===== config.mk =====
export PLATFORM = asap7
export DESIGN_NAME = uart_reg_bridge
export DESIGN_NICKNAME = d
export VERILOG_FILES = /design/src/rtl/uart_reg_pkg.sv /design/src/rtl/uart_tx_seq.sv /design/src/rtl/uart_reg_bridge.sv
export SDC_FILE = /design/constraint.sdc
export NUM_CORES = 1
export LEC_CHECK = 0
export BUFFER_PORTS_ARGS = -buffer_cell BUFx2_ASAP7_75t_R
export CELL_PAD_IN_SITES_DETAIL_PLACEMENT = 1
export CELL_PAD_IN_SITES_GLOBAL_PLACEMENT = 1
export CORE_UTILIZATION = 51
export CORNER = TC
export CTS_CLUSTER_SIZE = 20
export DETAILED_ROUTE_END_ITERATION = 12
export PLACE_DENSITY_LB_ADDON = 0.15
export SLEW_MARGIN = 15
export SYNTH_ARGS = -nofsm -noshare
export SYNTH_HDL_FRONTEND = slang
export SYNTH_SLANG_ARGS = --single-unit

===== constraint.sdc =====
# times in ps, capacitances in fF
create_clock -name sys_clk -period 695 [get_ports sys_clk]
set_input_delay 69.5 -clock sys_clk [delete_from_list [all_inputs] [get_ports sys_clk]]
set_output_delay 69.5 -clock sys_clk [all_outputs]
set_load 1 [all_outputs]

===== src/rtl/uart_reg_pkg.sv =====
// uart_reg_pkg: command/response codes and FSM state encodings shared by the UART register bridge
package uart_reg_pkg;
  localparam logic [7:0] CMD_WR  = 8'h57;
  localparam logic [7:0] CMD_RD  = 8'h52;
  localparam logic [7:0] RSP_ACK = 8'h06;
  localparam logic [7:0] RSP_NAK = 8'h15;
  localparam logic [3:0] IDLE       = 4'd0;
  localparam logic [3:0] ADDR       = 4'd1;
  localparam logic [3:0] WDATA      = 4'd2;
  localparam logic [3:0] REG_WR     = 4'd3;
  localparam logic [3:0] REG_RD     = 4'd4;
  localparam logic [3:0] RD_WAIT    = 4'd5;
  localparam logic [3:0] TX_REQ     = 4'd6;
  localparam logic [3:0] TX_WAIT_HI = 4'd7;
  localparam logic [3:0] TX_WAIT_LO = 4'd8;
endpackage


===== src/rtl/uart_tx_seq.sv =====
// uart_tx_seq: sends one byte through the UART transmitter handshake and pulses done when the frame ends
module uart_tx_seq
  import uart_reg_pkg::*;
(
  input  logic       sys_clk,
  input  logic       sys_rst,
  input  logic       start,
  input  logic [7:0] tx_byte,
  input  logic       tx_status,
  output logic       tx_dvalid,
  output logic [7:0] tx_data,
  output logic       done
);
  logic [3:0] st;
  always_ff @(posedge sys_clk or posedge sys_rst)
    if (sys_rst) begin
      st      <= IDLE;
      tx_data <= '0;
    end else begin
      unique case (st)
        IDLE: if (start) begin
          st      <= TX_REQ;
          tx_data <= tx_byte;
        end
        TX_REQ:     st <= TX_WAIT_HI;
        TX_WAIT_HI: if (tx_status) st <= TX_WAIT_LO;
        TX_WAIT_LO: if (!tx_status) st <= IDLE;
        default:    st <= IDLE;
      endcase
    end
  assign tx_dvalid = st == TX_REQ;
  assign done      = st == TX_WAIT_LO && !tx_status;
endmodule


===== src/rtl/uart_reg_bridge.sv =====
// uart_reg_bridge: decodes host read/write commands from UART bytes, drives the register bus
// and returns ACK/NAK or read data through the UART transmitter.
module uart_reg_bridge
  import uart_reg_pkg::*;
#(
  parameter int ADDR_BYTES   = 2,
  parameter int BYTE_TIMEOUT = 4_000_000,
  parameter int RD_TIMEOUT   = 255
) (
  input  logic                    sys_clk,
  input  logic                    sys_rst,
  input  logic                    i_rx_dvalid,
  input  logic [7:0]              i_rx_data,
  output logic                    o_tx_dvalid,
  output logic [7:0]              o_tx_data,
  input  logic                    i_tx_status,
  output logic [8*ADDR_BYTES-1:0] o_reg_addr,
  output logic [31:0]             o_reg_wdata,
  output logic                    o_reg_wr,
  output logic                    o_reg_rd,
  input  logic [31:0]             i_reg_rdata,
  input  logic                    i_reg_rvalid
);
  localparam int AW = 8 * ADDR_BYTES;
  localparam int BW = $clog2(BYTE_TIMEOUT + 1);
  localparam int RW = $clog2(RD_TIMEOUT + 1);
  logic [3:0]    st;
  logic          is_wr;
  logic [7:0]    bcnt;
  logic [BW-1:0] tmo;
  logic [RW-1:0] rcnt;
  logic [31:0]   rbuf;
  logic [2:0]    cnt;
  logic          done;
  logic          tmo_hit;
  assign tmo_hit  = tmo == BW'(BYTE_TIMEOUT - 1);
  assign o_reg_wr = st == REG_WR;
  assign o_reg_rd = st == REG_RD;
  // rbuf always presents the next response byte in its top byte
  always_ff @(posedge sys_clk or posedge sys_rst)
    if (sys_rst) begin
      st          <= IDLE;
      is_wr       <= 1'b0;
      bcnt        <= '0;
      tmo         <= '0;
      rcnt        <= '0;
      rbuf        <= '0;
      cnt         <= '0;
      o_reg_addr  <= '0;
      o_reg_wdata <= '0;
    end else begin
      unique case (st)
        IDLE: if (i_rx_dvalid) begin
          is_wr <= i_rx_data == CMD_WR;
          bcnt  <= '0;
          tmo   <= '0;
          if (i_rx_data == CMD_WR || i_rx_data == CMD_RD) st <= ADDR;
          else begin
            rbuf <= {RSP_NAK, 24'h0};
            cnt  <= 3'd1;
            st   <= TX_REQ;
          end
        end
        ADDR: if (i_rx_dvalid) begin
          o_reg_addr <= (o_reg_addr << 8) | AW'(i_rx_data);
          tmo        <= '0;
          bcnt       <= bcnt == 8'(ADDR_BYTES - 1) ? '0 : bcnt + 8'd1;
          if (bcnt == 8'(ADDR_BYTES - 1)) st <= is_wr ? WDATA : REG_RD;
        end else if (tmo_hit) st <= IDLE;
        else tmo <= tmo + BW'(1);
        WDATA: if (i_rx_dvalid) begin
          o_reg_wdata <= {o_reg_wdata[23:0], i_rx_data};
          tmo         <= '0;
          bcnt        <= bcnt + 8'd1;
          if (bcnt == 8'd3) st <= REG_WR;
        end else if (tmo_hit) st <= IDLE;
        else tmo <= tmo + BW'(1);
        REG_WR: begin
          rbuf <= {RSP_ACK, 24'h0};
          cnt  <= 3'd1;
          st   <= TX_REQ;
        end
        REG_RD: begin
          rcnt <= '0;
          st   <= RD_WAIT;
        end
        RD_WAIT: if (i_reg_rvalid) begin
          rbuf <= i_reg_rdata;
          cnt  <= 3'd4;
          st   <= TX_REQ;
        end else if (rcnt == RW'(RD_TIMEOUT - 1)) begin
          rbuf <= {RSP_NAK, 24'h0};
          cnt  <= 3'd1;
          st   <= TX_REQ;
        end else rcnt <= rcnt + RW'(1);
        TX_REQ: st <= TX_WAIT_LO;
        TX_WAIT_LO: if (done) begin
          rbuf <= rbuf << 8;
          cnt  <= cnt - 3'd1;
          st   <= cnt == 3'd1 ? IDLE : TX_REQ;
        end
        default: st <= IDLE;
      endcase
    end
  uart_tx_seq u_tx_seq (
    .sys_clk  (sys_clk),
    .sys_rst  (sys_rst),
    .start    (st == TX_REQ),
    .tx_byte  (rbuf[31:24]),
    .tx_status(i_tx_status),
    .tx_dvalid(o_tx_dvalid),
    .tx_data  (o_tx_data),
    .done     (done)
  );
endmodule

==> flow_summary.yaml, run 1 <==
run_status:
  outcome: "completed"
yosys:
  ys_warn_count: 1
  avgSynthCellArea_um2: 0.1463
  async_reset_ff_share_pct: 100.0
  synth-simple-area-share_pct: 16.75
  synth_compound_area_share_pct: 20.60
  synth_cell_types: 37
  synth_area_um2: 102.1
  synthCells: 698
  synth_comb_area_leader: "compound AO/OA/AOI/OAI gates"
  synth_top_area_share_pct: 50.86
  yosysTopAreaCell: "DFFASRHQNx1"
  synthFlopType: "DFFASRHQNx1"
  synthTopCellsByArea: "DFFASRHQNx1, OA21x2, NAND2x1, INVx1, AO21x1"
  synthXorXnorAreaFrac_pct: 3.626
  synthAdderAreaFrac_pct: 0
  synth_seq_cells: 137
  seq_area_frac_synth_pct: 50.86
setup_path:
  critPathSlowestCell: "AND4x1"
  timing.rr.end: "o_reg_wdata[4]$_DFFE_PP0P_"
  cp.arrival_ps: 493
  path_depth: 5
  path_class: "reg -> reg"
  worstPathCellList: "INVx1 > AND4x1 > NAND2x1 > BUFx3 > OA21x2"
  end_kind: "flop"
  cp_num_buf_inv: 2
  ff2ff_path_depth: 5
  cpLargestDelayFamily: "simple AND/OR/NAND/NOR gates"
  reg2reg_setup_slack_ps: 278
  crit_fanout: 35
  r2r-start: "st[1]$_DFFE_PP0P_"
  worst_path_largest_cell_delay_ps: 136
  required_ps: 771
  worstSetupStartpointType: "flop"
clock_network:
  clockRootBuffer: "BUFx4"
  cts_tree: "built"
  h-tree-depth: 4
  clk_latency_ps: 86
  clkSinkCount: 137
  cts_max_path_buffers: 2
  path_clk_slew_ps: 17
  ctsHoldBuffers: 0
  numCtsBuffers: 17
  post_cts_resized: 0
  postCtsSetupRepairBufs: 0
sta:
  period_share_pct: 60.00
  relSlewSlack_pct: 18.77
  rsz0062_at_grt: "false"
  skew_ps: 6.545
  fmax_mhz: 2398
  final-setup-viol-count: 0
  drv_slew: 0
  hold_viol: 0
  worst_pin_slew_ps: 259.9
  layout_min_cycle_time_ps: 417.0
  tns_ps: 0
run:
  maxCapViolations: 0
floorplan:
  die_area_um2: 260.8
  core.rowCount: 52
  start_util_pct: 51.61
  die_y_um: 16.15
  core_um2: 197.9
  io_pins: 104
  fp.dieW_um: 16.15
power_and_ir_drop:
  p_per_area_nw_per_um2: 9549
  leakage_nw: 81.74
  ir_drop_uv: 2675
  power_mw: 1.160
min_path:
  hold_end: "rbuf[5]$_DFFE_PP0P_"
  worstHoldPathType: "in -> reg"
  min-delay-start: "i_reg_rdata[5]"
  hold_depth: 2
drt:
  viasPerCell: 6.933
  drtIter0Drc: 217
  postRouteAntennaNets: 0
  wl_per_cell_um: 2.070
  wl_mm: 2.145
  routed-wl-m3_mm: 1.127
  wl_m2_um: 784
  wl_m4_um: 145
  dr.pass1.iters: 4
  drc: 0
  vias: 7183
global_route:
  grt_usage_pct: 10.08
  grt_pass1_wl_mm: 3.442
  grt_pass1_vias: 6918
  grt_start_max_net_pins: 98
  gr-total-overflow: 0
final_layout:
  antenna_cells: 0
  fin_nets: 965
  area_delta_synth_final_pct: 18.92
  final_cell_mix: "DFFASRHQNx1, TIEHIx1, INVx1"
  drive_above_1_share_pct: 31.01
placed_design:
  dpl.hpwl_mm: 1.487
  place_congestion: 0.5627
  numPortBuffers: 103
how the worst max path moves through the flow:
stage,from,end
floorplan,sys_rst,bcnt[0]$_DFFE_PP0P_
global placement,i_reg_rvalid,rbuf[5]$_DFFE_PP0P_
detailed placement,i_reg_rvalid,rbuf[5]$_DFFE_PP0P_
CTS,st[3]$_DFFE_PP0P_,rbuf[26]$_DFFE_PP0P_
global route,st[1]$_DFFE_PP0P_,o_reg_wdata[15]$_DFFE_PP0P_
finish,st[1]$_DFFE_PP0P_,o_reg_wdata[4]$_DFFE_PP0P_
registers in the layout (all words and copies together), names as in the netlist:
| name | flops |
|---|---|
| is_wr | 1 |
| bcnt | 8 |
| rbuf | 32 |
| o_reg_wdata | 32 |
| st | 4 |
| rcnt | 8 |
| u_tx_seq.st | 3 |
| o_reg_addr | 16 |
| u_tx_seq.tx_data | 8 |
| cnt | 3 |
| tmo | 22 |
kinds of logic (layout without fill, tap and decap cells):
kind of cell              count (synthesis)  count (layout)
AOI/OAI and AO/OA                       198             198
xor gates and xnor gates                 23              23
buffers and inverters                   155             253
DFF                                     137             137
other                                     1             137
and+or+nand+nor                         184             184
report_power, final:
group	switching (mW)	internal, mW	total, mW
Clock	0.101	0.117	0.218
Combinational	0.262	0.271	0.533
Sequential	0.0638	0.345	0.409
layout make-up:
class / instances / area, µm²
Clock buffer: 19 / 3.645
Multi-Input combinational cell: 405 / 41.86
Tap cell: 104 / 3.033
Inverter: 114 / 5.030
Sequential cell: 137 / 51.93
Tie cell: 137 / 5.992
Clock inverter: 12 / 1.531
Fill cell: 1455 / 76.44
Timing Repair Buffer: 108 / 8.413
worst reg2reg max path, delay by kind of cell (launching register included):
| kind | cells | stage delay, ps |
|---|---|---|
| AND/OR/NAND/NOR | 2 | 176 |
| flip-flops | 1 | 90 |
| buffers and inverters | 2 | 90 |
| AO/OA/AOI/OAI | 1 | 53 |
per-stage QoR:
| stage | instance area (µm²) | hold slack (ps) | cells | setup WS, ps | utilization, % |
|---|---|---|---|---|---|
| final | 121.4 | 5.747 | 1036 | 278.0 | 61.37 |
| after global routing | 121.4 | 1.323 | 1036 | 265.6 | 61.37 |
| after CTS | 120.8 | 5.288 | 1034 | 241.3 | 61.04 |
| after detailed placement | 115.6 | 61.46 | 1003 | 235.7 | 58.43 |
| after global placement | 115.6 | 58.14 | 1003 | 250.2 | 58.43 |
| after floorplan | 108.1 | 56.12 | 834 | 255.5 | - |
layer usage:
metal  vias up  GRT usage [%]
M7           -              0
M6           0              0
M5           2          3.427
M4         103          2.370
M3         391          21.20
M2        4038          22.28
M1        2649              -
cells in the mapped netlist (all sizes together), types with 12 or more instances:
library cell,n
AO21,49
OR4,15
AND3,24
DFFASRHQN,137
BUF,41
OA21,85
INV,114
XNOR2,12
NAND2,61
AO32,29
OR3,19
NOR2,12
AND2,25
Note: power is estimated with default switching activity, not from simulation.
==> run 2: changes to the inputs <==
--- a/config.mk
+++ b/config.mk
@@ -8,7 +8,7 @@
 export BUFFER_PORTS_ARGS = -buffer_cell BUFx2_ASAP7_75t_R
 export CELL_PAD_IN_SITES_DETAIL_PLACEMENT = 1
 export CELL_PAD_IN_SITES_GLOBAL_PLACEMENT = 1
-export CORE_UTILIZATION = 51
+export CORE_UTILIZATION = 43
 export CORNER = TC
 export CTS_CLUSTER_SIZE = 20
 export DETAILED_ROUTE_END_ITERATION = 12
==> constraint.sdc (replaced) <==
# times in ps, capacitances in fF
create_clock -name sys_clk -period 370 [get_ports sys_clk]
set_input_delay 37 -clock sys_clk [delete_from_list [all_inputs] [get_ports sys_clk]]
set_output_delay 37 -clock sys_clk [all_outputs]
set_load 1 [all_outputs]
==> run 2 against run 1 <==
  * Combinational power is 89% higher
  * Sequential share of layout area decreased by 2.0 points
  * Clock power grew 94%
  * Cell count is 8.5% higher
==> flow_summary.yaml, run 2 (synthesized netlist as in run 1, its figures left out) <==
final_layout:
  area_delta_synth_final_pct: 24.64
  fin_nets: 1044
  n_fill_cell: 1642
  utilization_pct: 54.89
  top_regs: "o_reg_wdata (32), rbuf (32), tmo (22)"
  final_cell_mix: "BUFx2, DFFASRHQNx1, TIEHIx1"
  antenna_cells: 0
  drive_above_1_share_pct: 36.46
  layout_commonest_cell: "BUFx2"
floorplan:
  fp.dieW_um: 17.41
  core.rowCount: 56
  die_y_um: 17.41
  core_um2: 231.9
  io_pins: 104
  die_area_um2: 303.1
  start_util_pct: 44.04
placed_design:
  dpl.hpwl_mm: 1.511
  numPortBuffers: 103
  place_congestion: 0.5542
power_and_ir_drop:
  seqPwrFrac_pct: 34.7
  ir_drop_uv: 5435
  power.switching_mw: 0.8041
  p_sw_share_pct: 36.72
  leakage_nw: 88.71
  p_per_area_nw_per_um2: 17200
  pwr-share-clk_pct: 19.3
  power_mw: 2.190
  pwr-share-comb_pct: 45.9
  p_int_mw: 1.386
sta:
  drv_slew: 0
  tns_ps: 0
  hold_viol: 0
  layout_min_cycle_time_ps: 359.4
  fin_worst_hold_slack_ps: 9.349
  period_share_pct: 97.14
  skew_ps: 5.711
  rsz0062_at_grt: "false"
  relSlewSlack_pct: 41.98
  fmax_mhz: 2782
  worst_pin_slew_ps: 185.6
  final-setup-viol-count: 0
drt:
  viasPerCell: 6.704
  wl_per_cell_um: 1.987
  postRouteAntennaNets: 0
  vias: 7535
  wl_mm: 2.233
  drc: 0
  dr.pass1.iters: 4
  drtIter0Drc: 227
setup_path:
  worstSetupStartpointType: "flop"
  required_ps: 434
  path_class: "reg -> reg"
  r2r-start: "st[0]$_DFFE_PP0P_"
  crit_fanout: 47
  end_kind: "flop"
  timing.rr.end: "rbuf[3]$_DFFE_PP0P_"
  cp.arrival_ps: 423
  ff2ff_path_depth: 6
  reg2reg_setup_slack_ps: 11
run_status:
  outcome: "completed"
clock_network:
  h-tree-depth: 4
  post_cts_resized: 0
  cts_tree: "built"
  clkSinkCount: 137
  path_clk_slew_ps: 17
  postCtsSetupRepairBufs: 0
  cts_max_path_buffers: 2
  clockRootBuffer: "BUFx4"
  numCtsBuffers: 17
  ctsHoldBuffers: 58
  clk_latency_ps: 84
global_route:
  grt_pass1_wl_mm: 3.640
  grt_usage_pct: 9.122
  grt_start_max_net_pins: 69
  grt_pass1_vias: 7384
  gr-total-overflow: 0
run:
  maxCapViolations: 0
min_path:
  worstHoldPathType: "in -> reg"
  min-delay-start: "i_reg_rdata[5]"
  hold_depth: 4
  hold_end: "rbuf[5]$_DFFE_PP0P_"
-- run 2: changes by cell type in the layout (fill, tap and decap cells not counted) --
| cell | delta |
|---|---|
| BUFx6f | +2 |
| BUFx16f | -2 |
| BUFx10 | +1 |
| BUFx2 | +61 |
| BUFx8 | +1 |
| INVx3 | -2 |
| CKINVDCx5p33 | -2 |
| INVx6 | +3 |
| BUFx3 | +18 |
-- run 2: per-stage QoR --
| stage | cell area, µm² | std cells | worst slack [ps] |
|---|---|---|---|
| 6_report | 127.3 | 1124 | 10.58 |
| 5_1_grt | 127.3 | 1124 | 0.7538 |
| 4_1_cts | 127.1 | 1122 | 18.49 |
| 3_5_place_dp | 117.9 | 1032 | 22.23 |
| 3_3_place_gp | 117.9 | 1032 | 30.66 |
| 2_1_floorplan | 108.1 | 834 | 28.20 |
-- run 2: worst max path at each step --
stage | from | end | cells past startpoint
after detailed placement | st[0]$_DFFE_PP0P_ | rbuf[3]$_DFFE_PP0P_ | 6
final | st[0]$_DFFE_PP0P_ | rbuf[3]$_DFFE_PP0P_ | 6
after global placement | st[2]$_DFFE_PP0P_ | rbuf[14]$_DFFE_PP0P_ | 7
after global routing | st[2]$_DFFE_PP0P_ | rbuf[30]$_DFFE_PP0P_ | 7
after CTS | st[3]$_DFFE_PP0P_ | o_reg_rd | 5
after floorplan | tmo[1]$_DFFE_PP0P_ | tmo[18]$_DFFE_PP0P_ | 7
-- run 2: layout make-up --
| cell class | count | area (µm²) | share of cell area [%] |
|---|---|---|---|
| tap | 112 | 3.266 | 2.566 |
| clock inverter | 11 | 1.094 | 0.8591 |
| inverter | 114 | 5.030 | 3.952 |
| sequential | 137 | 51.93 | 40.80 |
| timing repair buffer | 187 | 14.22 | 11.17 |
| multi-input combinational | 405 | 41.86 | 32.89 |
| tie | 137 | 5.992 | 4.708 |
| clock buffer | 21 | 3.893 | 3.058 |
-- run 2: layer usage --
| layer | wire (µm) | GRT usage (%) |
|---|---|---|
| M7 | 0 | 0 |
| M6 | 0 | 0 |
| M5 | 78 | 2.701 |
| M4 | 127 | 2.223 |
| M3 | 1161 | 19.09 |
| M2 | 865 | 20.54 |
-- run 2: critical path, cell delays in order, from the launching register on --
cell and delay, ps:
DFFASRHQNx1 90, INVx1 48, AND5x1 53, AO22x1 31, AO21x2 23, BUFx6f 36, AO32x1 42
-- run 2: power by group through the flow --
stage	clock network (mW)	registers, mW	logic (mW)
finish	0.424	0.760	1.01
CTS	0.428	0.761	1.01
floorplan	0	0.745	0.831
detailed placement	0	0.770	0.994
global placement	0	0.766	0.980
global route	0.443	0.770	1.06
==> run 3: changes to the inputs <==
--- a/config.mk
+++ b/config.mk
@@ -16,4 +16,6 @@
 export SLEW_MARGIN = 15
 export SYNTH_ARGS = -nofsm -noshare
 export SYNTH_HDL_FRONTEND = slang
+export SYNTH_HIERARCHICAL = 1
+export SYNTH_MINIMUM_KEEP_SIZE = 0
 export SYNTH_SLANG_ARGS = --single-unit
==> run 3 against run 2 <==
  * Critical path depth increased by 1
  * Design area increased by 0.31%
  * Clock-buffer cell count decreased by 1
  * Total power decreased by 2.8%
  * Combinational power decreased by 5%
==> flow_summary.yaml, run 3 <==
power_and_ir_drop:
  p_per_area_nw_per_um2: 16660
  p_int_mw: 1.363
  pwr-share-clk_pct: 20.0
  leakage_nw: 91.42
  seqPwrFrac_pct: 34.9
  ir_drop_uv: 5722
  pwr-share-comb_pct: 45.1
  p_sw_share_pct: 35.93
  power_mw: 2.128
  power.switching_mw: 0.7644
yosys:
  async_reset_ff_share_pct: 100.0
  synthCells: 699
  seq_area_frac_synth_pct: 51.21
  ys_warn_count: 33
  synthFlopType: "DFFASRHQNx1"
  synth.most_common_cell: "DFFASRHQNx1"
  synth_top_cells_by_count: "DFFASRHQNx1, INVx1, OA21x2"
  yosysTopAreaCell: "DFFASRHQNx1"
  avgSynthCellArea_um2: 0.1451
  synth_area_um2: 101.4
  synth_cell_types: 34
  synthTopCellsByArea: "DFFASRHQNx1, OA21x2, NAND2x1, INVx1, AO221x1"
  synth_top_area_share_pct: 51.21
  synth_seq_cells: 137
global_route:
  gr-total-overflow: 0
  grt_start_max_net_pins: 66
  grt_pass1_wl_mm: 3.656
  grt_usage_pct: 9.193
  grt_pass1_vias: 7387
setup_path:
  crit_fanout: 13
  worstSetupStartpointType: "flop"
  cp.arrival_ps: 438
  path_class: "reg -> reg"
  required_ps: 445
  end_kind: "flop"
floorplan:
  fp.dieW_um: 17.36
  start_util_pct: 43.89
  core_um2: 231.1
  die_y_um: 17.36
  io_pins: 104
  die_area_um2: 301.2
  core.rowCount: 56
clock_network:
  cts_max_path_buffers: 2
  cts_tree: "built"
  h-tree-depth: 4
  path_clk_slew_ps: 16
  numCtsBuffers: 17
  clockRootBuffer: "BUFx4"
  clk_latency_ps: 85
  clkSinkCount: 137
final_layout:
  stdcell_count: 1135
  utilization_pct: 55.26
  fin_nets: 1056
  final_cell_mix: "BUFx2, DFFASRHQNx1, TIEHIx1"
  area_delta_synth_final_pct: 25.91
  drive_above_1_share_pct: 37.34
  antenna_cells: 0
  layout_commonest_cell: "BUFx2"
  top_regs: "o_reg_wdata (32), rbuf (32), tmo (22)"
  n_fill_cell: 1646
sta:
  layout_min_cycle_time_ps: 363.3
  drv_slew: 0
  hold_viol: 0
  relSlewSlack_pct: 48.99
  worst_pin_slew_ps: 163.2
  final-setup-viol-count: 0
  period_share_pct: 98.19
  skew_ps: 6.993
  fmax_mhz: 2752
drt:
  drc: 0
  wl_per_cell_um: 1.984
  drtIter0Drc: 219
  dr.pass1.iters: 4
  vias: 7573
  postRouteAntennaNets: 0
  wl_mm: 2.252
  viasPerCell: 6.672
placed_design:
  dp_cells: 1036
  dpl.hpwl_mm: 1.575
  numPortBuffers: 103
  place_congestion: 0.5517
run_status:
  outcome: "completed"
min_path:
  worstHoldPathType: "in -> reg"
run:
  maxCapViolations: 0
run 3: cell types whose count changed after synthesis, sizes merged, moves of 7 or more:
cell	before	now
AO221	2	16
AO32	29	15
OA211	5	12
AND5	2	9
INV	114	132
AO21	49	17
AND4	9	17
XOR2	11	4
NAND2	61	69
OR2	7	15
run 3: what timing repair did:
item / CTS / global route
hold endpoints to repair: 107 / 1
hold buffers: 64 / 1
gates resized for setup: 0 / 0
setup buffers: 0 / 3
setup endpoints to repair: 0 / 2
run 3: logic make-up after synthesis:
group	count (synthesis)	synth area share [%]
simple gates	206	19.01
flops	137	51.21
buf+inv	167	8.339
compound gates	168	18.33
xor+xnor	19	3.019
other cells	2	0.08627
run 3: area by class of cell:
class / count / area, µm² / share of cell area (%)
clock inverters: 11 / 1.108 / 0.8679
clock buffers: 20 / 3.893 / 3.049
repair buffers: 193 / 14.73 / 11.53
flip-flops and latches: 137 / 51.93 / 40.68
multi-input cells: 393 / 40.93 / 32.05
well taps: 112 / 3.266 / 2.558
inverters: 132 / 5.832 / 4.568
tie cells: 137 / 5.992 / 4.693
run 3: power groups by stage:
stage | combinational, mW | sequential [mW] | clock (mW)
after floorplan | 0.736 | 0.734 | 0
after global placement | 0.913 | 0.750 | 0
after detailed placement | 0.926 | 0.752 | 0
after CTS | 0.954 | 0.744 | 0.429
after global routing | 1.01 | 0.753 | 0.442
final | 0.960 | 0.743 | 0.425
run 3: per-stage QoR:
stage | TNS, ps | hold slack [ps] | area, µm² | worst slack [ps]
after detailed placement | 0 | 59.97 | 117.7 | 14.03
after global placement | 0 | 59.32 | 117.7 | 20.83
after CTS | 0 | 0.2189 | 127.3 | 3.796
final | 0 | 4.010 | 127.7 | 6.687
after floorplan | 0 | 38.60 | 107.3 | 11.92
after global routing | -0.5171 | 2.621 | 127.7 | -0.5171
run 3: path summary, 6_finish.rpt:
kind                                      start                         end  slack [ps]  cells past startpoint
setup / recovery             tmo[3]$_DFFE_PP0P_          tmo[9]$_DFFE_PP0P_           7                      7
hold / removal                      i_rx_dvalid         tmo[20]$_DFFE_PP0P_           4                      3
setup reg to reg             tmo[3]$_DFFE_PP0P_          tmo[9]$_DFFE_PP0P_           7                      7
hold reg to reg            rbuf[28]$_DFFE_PP0P_        rbuf[28]$_DFFE_PP0P_          59                      1
max in group asynchronous               sys_rst         bcnt[1]$_DFFE_PP0P_         232                      4
min in group asynchronous               sys_rst  o_reg_wdata[3]$_DFFE_PP0P_           6                      3
run 3: metal layers:
layer | wire length [µm] | track usage, % | up-vias
M7 | 0 | 0 | -
M6 | 0 | 0 | 0
M5 | 58 | 2.107 | 0
M4 | 169 | 2.556 | 74
M3 | 1182 | 19.51 | 417
M2 | 843 | 20.71 | 4263
M1 | - | - | 2819
run 3: worst max-delay path: stages (launching register included):
cell         delay (ps)
DFFASRHQNx1          64
OR5x1                53
OR5x1                54
OR4x2                72
NAND2x2              35
BUFx6f               27
OAI21x1               9
OA211x2              37
